$ cat config.mk
export PLATFORM = asap7
export DESIGN_NAME = uart_tx_ctl_flat
export DESIGN_NICKNAME = d
export VERILOG_FILES = /design/src/rtl/uart_pkg.sv /design/src/rtl/uart_tx_ctl_if.sv /design/src/rtl/uart_baud_gen.sv /design/src/rtl/uart_tx_ctl.sv /design/src/flat_wrapper.sv
export SDC_FILE = /design/constraint.sdc
export NUM_CORES = 1
export LEC_CHECK = 0
export ABC_AREA = 1
export ABC_CLOCK_PERIOD_IN_PS = 250
export BUFFER_PORTS_ARGS = -buffer_cell BUFx2_ASAP7_75t_R
export CORE_ASPECT_RATIO = 1.5
export CORE_MARGIN = 1.2
export CORE_UTILIZATION = 45
export CORNER = BC
export CTS_CLUSTER_SIZE = 16
export DETAILED_ROUTE_END_ITERATION = 6
export GPL_TIMING_DRIVEN = 0
export PLACE_DENSITY_LB_ADDON = 0.2
export SLEW_MARGIN = 20
export SYNTH_ARGS = -nofsm -noshare
export SYNTH_HDL_FRONTEND = slang
export SYNTH_SLANG_ARGS = --single-unit
$ cat constraint.sdc
# times in ps, capacitances in fF
create_clock -name clk -period 250 [get_ports clk]
set_input_delay 25 -clock clk [delete_from_list [all_inputs] [get_ports clk]]
set_output_delay 25 -clock clk [all_outputs]
set_load 0.5 [all_outputs]
$ cat src/rtl/uart_pkg.sv
// ============================================================================
//  Module   : uart_pkg
//  Purpose  : Shared types, default rates and baud-divider rounding for the
//             UART transmit controller. Honours UART_TX_PARITY_EN.
//  Revision : 1.0 - initial release
// ============================================================================
`default_nettype none
`timescale 1ns/1ps

package uart_pkg;

   localparam int unsigned C_CLOCK_RATE = 200_000_000;
   localparam int unsigned C_BAUD_RATE  = 115_200;

   typedef enum logic [2:0] {
      IDLE   = 3'd0,
      START  = 3'd1,
      DATA   = 3'd2,
`ifdef UART_TX_PARITY_EN
      PARITY = 3'd3,
`endif
      STOP   = 3'd4
   } tx_state_t;

   // Round-to-nearest integer divide of clock rate by bit rate
   function automatic int unsigned calc_baud_div(input int unsigned clock_rate,
                                                 input int unsigned baud_rate);
      return (clock_rate + (baud_rate / 2)) / baud_rate;
   endfunction

endpackage

`default_nettype wire

$ cat src/rtl/uart_tx_ctl_if.sv
// ============================================================================
//  Module   : uart_tx_ctl_if
//  Purpose  : FIFO-side and line-side signal bundle of the UART transmitter.
//  Revision : 1.0 - initial release
// ============================================================================
`default_nettype none
`timescale 1ns/1ps

interface uart_tx_ctl_if;

   logic       char_fifo_empty;
   logic [7:0] char_fifo_dout;
   logic       char_fifo_rd_en;
   logic       txd_tx;
   logic       tx_busy;

   modport master (
      input  char_fifo_empty,
      input  char_fifo_dout,
      output char_fifo_rd_en,
      output txd_tx,
      output tx_busy
   );

   modport slave (
      output char_fifo_empty,
      output char_fifo_dout,
      input  char_fifo_rd_en,
      input  txd_tx,
      input  tx_busy
   );

endinterface

`default_nettype wire

$ cat src/rtl/uart_baud_gen.sv
// ============================================================================
//  Module   : uart_baud_gen
//  Purpose  : Bit-period timer; bit_done marks the last cycle of each bit.
//  Revision : 1.0 - initial release
// ============================================================================
`default_nettype none
`timescale 1ns/1ps

module uart_baud_gen #(
   parameter int unsigned BAUD_DIV = 1736
) (
   input  logic clk,
   input  logic rst,
   input  logic clear,
   output logic bit_done
);

   localparam int unsigned      C_CW   = $clog2(BAUD_DIV);
   localparam logic [C_CW-1:0]  C_LAST = C_CW'(BAUD_DIV - 1);

   generate
      if (BAUD_DIV < 4) begin : g_bad_div
         $error("uart_baud_gen: BAUD_DIV must be at least 4");
      end
   endgenerate

   logic [C_CW-1:0] r_cnt;

   // Clearing on the pop cycle aligns the first bit to a full period
   always_ff @(posedge clk or posedge rst) begin
      if (rst) begin
         r_cnt <= '0;
      end else if (clear || (r_cnt == C_LAST)) begin
         r_cnt <= '0;
      end else begin
         r_cnt <= r_cnt + 1'b1;
      end
   end

   assign bit_done = (r_cnt == C_LAST);

endmodule

`default_nettype wire

$ cat src/rtl/uart_tx_ctl.sv
// ============================================================================
//  Module   : uart_tx_ctl
//  Purpose  : Pops characters from a FWFT FIFO and serialises 8N1 frames
//             (8E1 when UART_TX_PARITY_EN is defined).
//  Revision : 1.0 - initial release
// ============================================================================
`default_nettype none
`timescale 1ns/1ps

module uart_tx_ctl
   import uart_pkg::*;
#(
   parameter int unsigned CLOCK_RATE = C_CLOCK_RATE,
   parameter int unsigned BAUD_RATE  = C_BAUD_RATE
) (
   input  logic           clk,
   input  logic           rst,
   uart_tx_ctl_if.master  bus
);

   localparam int unsigned BAUD_DIV = calc_baud_div(CLOCK_RATE, BAUD_RATE);

   tx_state_t  r_state;
   logic [7:0] r_shift;
   logic [2:0] r_idx;
   logic       r_txd;
   logic       r_busy;
`ifdef UART_TX_PARITY_EN
   logic       r_parity;
`endif

   logic       w_bit_done;
   logic       w_pop;

   // Pop from idle, or on the last stop cycle for gapless back-to-back frames
   assign w_pop = !rst && !bus.char_fifo_empty &&
                  ((r_state == IDLE) || ((r_state == STOP) && w_bit_done));

   assign bus.char_fifo_rd_en = w_pop;
   assign bus.txd_tx          = r_txd;
   assign bus.tx_busy         = r_busy;

   uart_baud_gen #(
      .BAUD_DIV (BAUD_DIV)
   ) u_baud_gen (
      .clk      (clk),
      .rst      (rst),
      .clear    (w_pop),
      .bit_done (w_bit_done)
   );

   always_ff @(posedge clk or posedge rst) begin
      if (rst) begin
         r_state  <= IDLE;
         r_shift  <= 8'h00;
         r_idx    <= 3'd0;
         r_txd    <= 1'b1;
         r_busy   <= 1'b0;
`ifdef UART_TX_PARITY_EN
         r_parity <= 1'b0;
`endif
      end else if (w_pop) begin
         r_state  <= START;
         r_shift  <= bus.char_fifo_dout;
         r_txd    <= 1'b0;
         r_busy   <= 1'b1;
`ifdef UART_TX_PARITY_EN
         r_parity <= ^bus.char_fifo_dout;
`endif
      end else begin
         case (r_state)
            IDLE: begin
               r_txd  <= 1'b1;
               r_busy <= 1'b0;
            end
            START: begin
               if (w_bit_done) begin
                  r_txd   <= r_shift[0];
                  r_state <= DATA;
               end
            end
            DATA: begin
               if (w_bit_done) begin
                  if (r_idx == 3'd7) begin
                     r_idx   <= 3'd0;
`ifdef UART_TX_PARITY_EN
                     r_txd   <= r_parity;
                     r_state <= PARITY;
`else
                     r_txd   <= 1'b1;
                     r_state <= STOP;
`endif
                  end else begin
                     r_idx   <= r_idx + 3'd1;
                     r_shift <= r_shift >> 1;
                     r_txd   <= r_shift[1];
                  end
               end
            end
`ifdef UART_TX_PARITY_EN
            PARITY: begin
               if (w_bit_done) begin
                  r_txd   <= 1'b1;
                  r_state <= STOP;
               end
            end
`endif
            STOP: begin
               if (w_bit_done) begin
                  r_busy  <= 1'b0;
                  r_state <= IDLE;
               end
            end
            default: begin
               r_txd   <= 1'b1;
               r_busy  <= 1'b0;
               r_state <= IDLE;
            end
         endcase
      end
   end

endmodule

`default_nettype wire

$ cat src/flat_wrapper.sv
// flat-port wrapper written by rule: the top's interface ports become plain ports
module uart_tx_ctl_flat import uart_pkg::*;
#(
   parameter int unsigned CLOCK_RATE = C_CLOCK_RATE,
   parameter int unsigned BAUD_RATE  = C_BAUD_RATE
)
  (clk, rst, bus_char_fifo_empty, bus_char_fifo_dout, bus_char_fifo_rd_en, bus_txd_tx, bus_tx_busy);
  uart_tx_ctl_if bus_i ();
  input  logic clk;
  input  logic rst;
  input wire logic [$bits(bus_i.char_fifo_empty)-1:0] bus_char_fifo_empty;
  input wire logic [$bits(bus_i.char_fifo_dout)-1:0] bus_char_fifo_dout;
  output wire logic [$bits(bus_i.char_fifo_rd_en)-1:0] bus_char_fifo_rd_en;
  output wire logic [$bits(bus_i.txd_tx)-1:0] bus_txd_tx;
  output wire logic [$bits(bus_i.tx_busy)-1:0] bus_tx_busy;
  assign bus_i.char_fifo_empty = bus_char_fifo_empty;
  assign bus_i.char_fifo_dout = bus_char_fifo_dout;
  assign bus_char_fifo_rd_en = bus_i.char_fifo_rd_en;
  assign bus_txd_tx = bus_i.txd_tx;
  assign bus_tx_busy = bus_i.tx_busy;
  uart_tx_ctl #(.CLOCK_RATE(CLOCK_RATE), .BAUD_RATE(BAUD_RATE)) u_core (.clk(clk), .rst(rst), .bus(bus_i));
endmodule
==> qor.csv <==
metric,value,unit
post-route cell area,29.7,um^2
Multi-input gate area,12.4,um^2
Die W,8.47,um
fillers,322,
RSZ-0062 raised after global routing,no,
drt first-iter violations,14,
grt ovf,0,
syn_area_per_cell,0.142,um^2
synth unique cells,26,
top-count cell post-synth,INVx1,
final number of hold-violating endpoints,0,
Slew @ Worst Pin,172,ps
placed cells,280,
LEAKAGE,15.9,nW
Final ANT Viol Nets,0,
mean number of vias per cell,5.11,
Post-Syn Instances,175,
sequential cell area,10.2,um^2
Core Footprint,53.4,um^2
Final HPWL DP,282,um
outcome,"finished, final reports clean",
final setup vio count,0,
Logic pwr share,7.5,%
Remaining DRCs,0,
CTS tree,built,
register bit total from synthesis,27,
buffers plus inverters on the worst setup path,3,
nets@finish,238,
Seq pwr share,55.1,%
Root Driver,BUFx2,
crit-path leading delay family,flip-flops,
CTS Hold Bufs,8,
clock buffer depth,2,
max-cap viol count,0,
Final Max Tran Viols,0,
Hold/Removal Path Class,in -> reg,
CTS Sinks,27,
# resized after CTS,0,
Die Span Y,11.5,um
Num CTS Buffers,3,
CP max stage delay,63,ps
first-pass GRT wire length,641,um
Post-Route WL,356,um
CP Launch Type,flip-flop,
"CTS clk-pin slew, worst paths",36,ps
Antenna Diode Count,0,
Post-Layout Cell Count,292,
post-synthesis cell area,24.8,um^2
VDD IR max,2.11,mV
relative slew slack,46.1,%
Buffers on Ports,13,
Starting Density,46.5,%
Post-synth top flop,DFFASRHQNx1,
CP Data Arrival Time,215,ps
"Data required, critical path",225,ps
die area,97.4,um^2
internal power,131,uW
largest cells by area after synthesis,"DFFASRHQNx1, NAND2x1, AOI21x1",
H-tree Lvls,1,
Final Critical Period,240,ps
sw frac,32.3,%
Post-Route Skew,4.07,ps
period utilisation layout,95.8,%
Setup TNS,0,ps
placed standard-cell area,28.9,um^2
Ports,14,
largest area contributor in the netlist,DFFASRHQNx1,
GR Util All Layers,5.06,%
CP Capture Type,output pin,
"Seq/Total Area, Yosys",41.2,%
RePlAce Congestion,0.478,
Clk pwr share,37.5,%
fmax,4170,MHz
total number of vias,1493,
DR pass1 iterations,2,
pin count of the biggest net entering global routing,28,
vias in the first global route,1514,
setup bufs post-CTS,0,
"Slowest-stage cell, CP",DFFASRHQNx1,
routed len/inst,1.22,um
YS warnings,1,
Max Fanout on Critical Path,10,
share of Yosys cell area claimed by the top area cell type,41.2,%
row count,33,
cell breakdown of the critical path,INVx4 > NAND2x2 > NOR2x2 > NAND3x2 > AOI21x1 > BUFx6f > BUFx2,
power density cells,6500,mW/mm^2
WS Path Type,reg -> out,
area grow syn2layout,19.7,%
Clock Latency Late Sink,39,ps
Sw Pwr,62.4,uW
"top cells by count, synth","INVx1, DFFASRHQNx1, NAND2x1, NOR2x1, AOI21x1",
share of cells above drive strength 1,25.7,%
share of flip-flops with an asynchronous set or reset,100,%
[flip-flops by register name, summed over array words and instances (netlist names)]
signal                   flops
u_core.bus.tx_busy           1
u_core.r_state               3
u_core.u_baud_gen.r_cnt     11
u_core.r_idx                 3
u_core.r_shift               8
u_core.bus.txd_tx            1
[cell usage in the layout (no fill, tap or decap)]
cell,count
NOR2x2,5
XOR2x2,3
NAND2x1,24
AND4x2,2
INVx5,1
BUFx3,1
OR4x1,3
AOI21x1,15
DFFASRHQNx1,27
NOR3x1,5
BUFx2,24
AOI22x1,3
XNOR2x2,3
NOR2x1,19
BUFx6f,3
OAI21x1,6
TIEHIx1,27
AO21x1,4
AND2x2,3
NAND3x2,1
NAND2x2,5
INVx1,28
AND3x1,3
NAND3x1,4
INVx4,3
INVx2,2
OA21x2,2
[per-stage QoR]
stage	power [mW]	hold slack (ps)	setup WS, ps	util [%]
finish	0.193	5.52	10.4	55.7
global route	0.200	3.68	0.541	55.7
CTS	0.196	4.39	8.84	55.7
detailed placement	0.122	39.1	47.2	54.0
global placement	0.122	38.1	47.9	54.0
floorplan	0.117	25.6	62.1	-
[power groups by stage]
stage / Clock, mW / Combinational [mW] / Sequential (mW)
floorplan: 0 / 0.00681 / 0.110
global placement: 0 / 0.0117 / 0.110
detailed placement: 0 / 0.0117 / 0.110
CTS: 0.0754 / 0.0144 / 0.106
global route: 0.0782 / 0.0154 / 0.106
finish: 0.0725 / 0.0144 / 0.106
[worst min-delay path, delay by kind of cell]
kind / cells / cell delay (ps)
buffers and inverters: 2 / 23
AO/OA/AOI/OAI: 1 / 7
AND/OR/NAND/NOR: 1 / 5
[worst paths after layout]
path                       cells past startpoint  slack (ps)             endpoint                       start
max                                            7          10  bus_char_fifo_rd_en  u_core.u_baud_gen.r_cnt[0]
max in group asynchronous                      2         166    u_core.bus.txd_tx                         rst
min reg2reg                                    1          39      u_core.r_idx[2]             u_core.r_idx[2]
min                                            4           6    u_core.r_shift[6]       bus_char_fifo_dout[6]
max reg2reg                                    8          44    u_core.r_shift[6]  u_core.u_baud_gen.r_cnt[0]
min in group asynchronous                      2          26   u_core.bus.tx_busy                         rst
[metal layers]
metal  wire length, um  vias to the layer above  share of wire, %  track usage [%]
M7                   0                        -                 0                0
M6                   0                        0                 0                0
M5                  12                        0               3.4             1.66
M4                  19                       13               5.3             1.36
M3                 201                       43                56             11.5
M2                 123                      821                35             9.90
M1                   -                      616                 -                -
[kinds of logic after synthesis]
group           after synthesis  synth area share (%)
compound gates               30                  13.8
xor+xnor                      6                  3.87
buf+inv                      37                  8.63
other cells                   1                 0.176
flops                        27                  41.2
simple gates                 74                  32.3
[area by class of cell]
type	count	area share [%]
Clock inverter	1	0.294
Tie cell	27	3.97
Clock buffer	3	0.735
Tap cell	66	6.47
Sequential cell	27	34.4
Buffer	4	1.76
Inverter	33	5.44
Timing Repair Buffer	21	5.15
Multi-Input combinational cell	110	41.8
No activity file was read; power rests on OpenSTA's default activity.
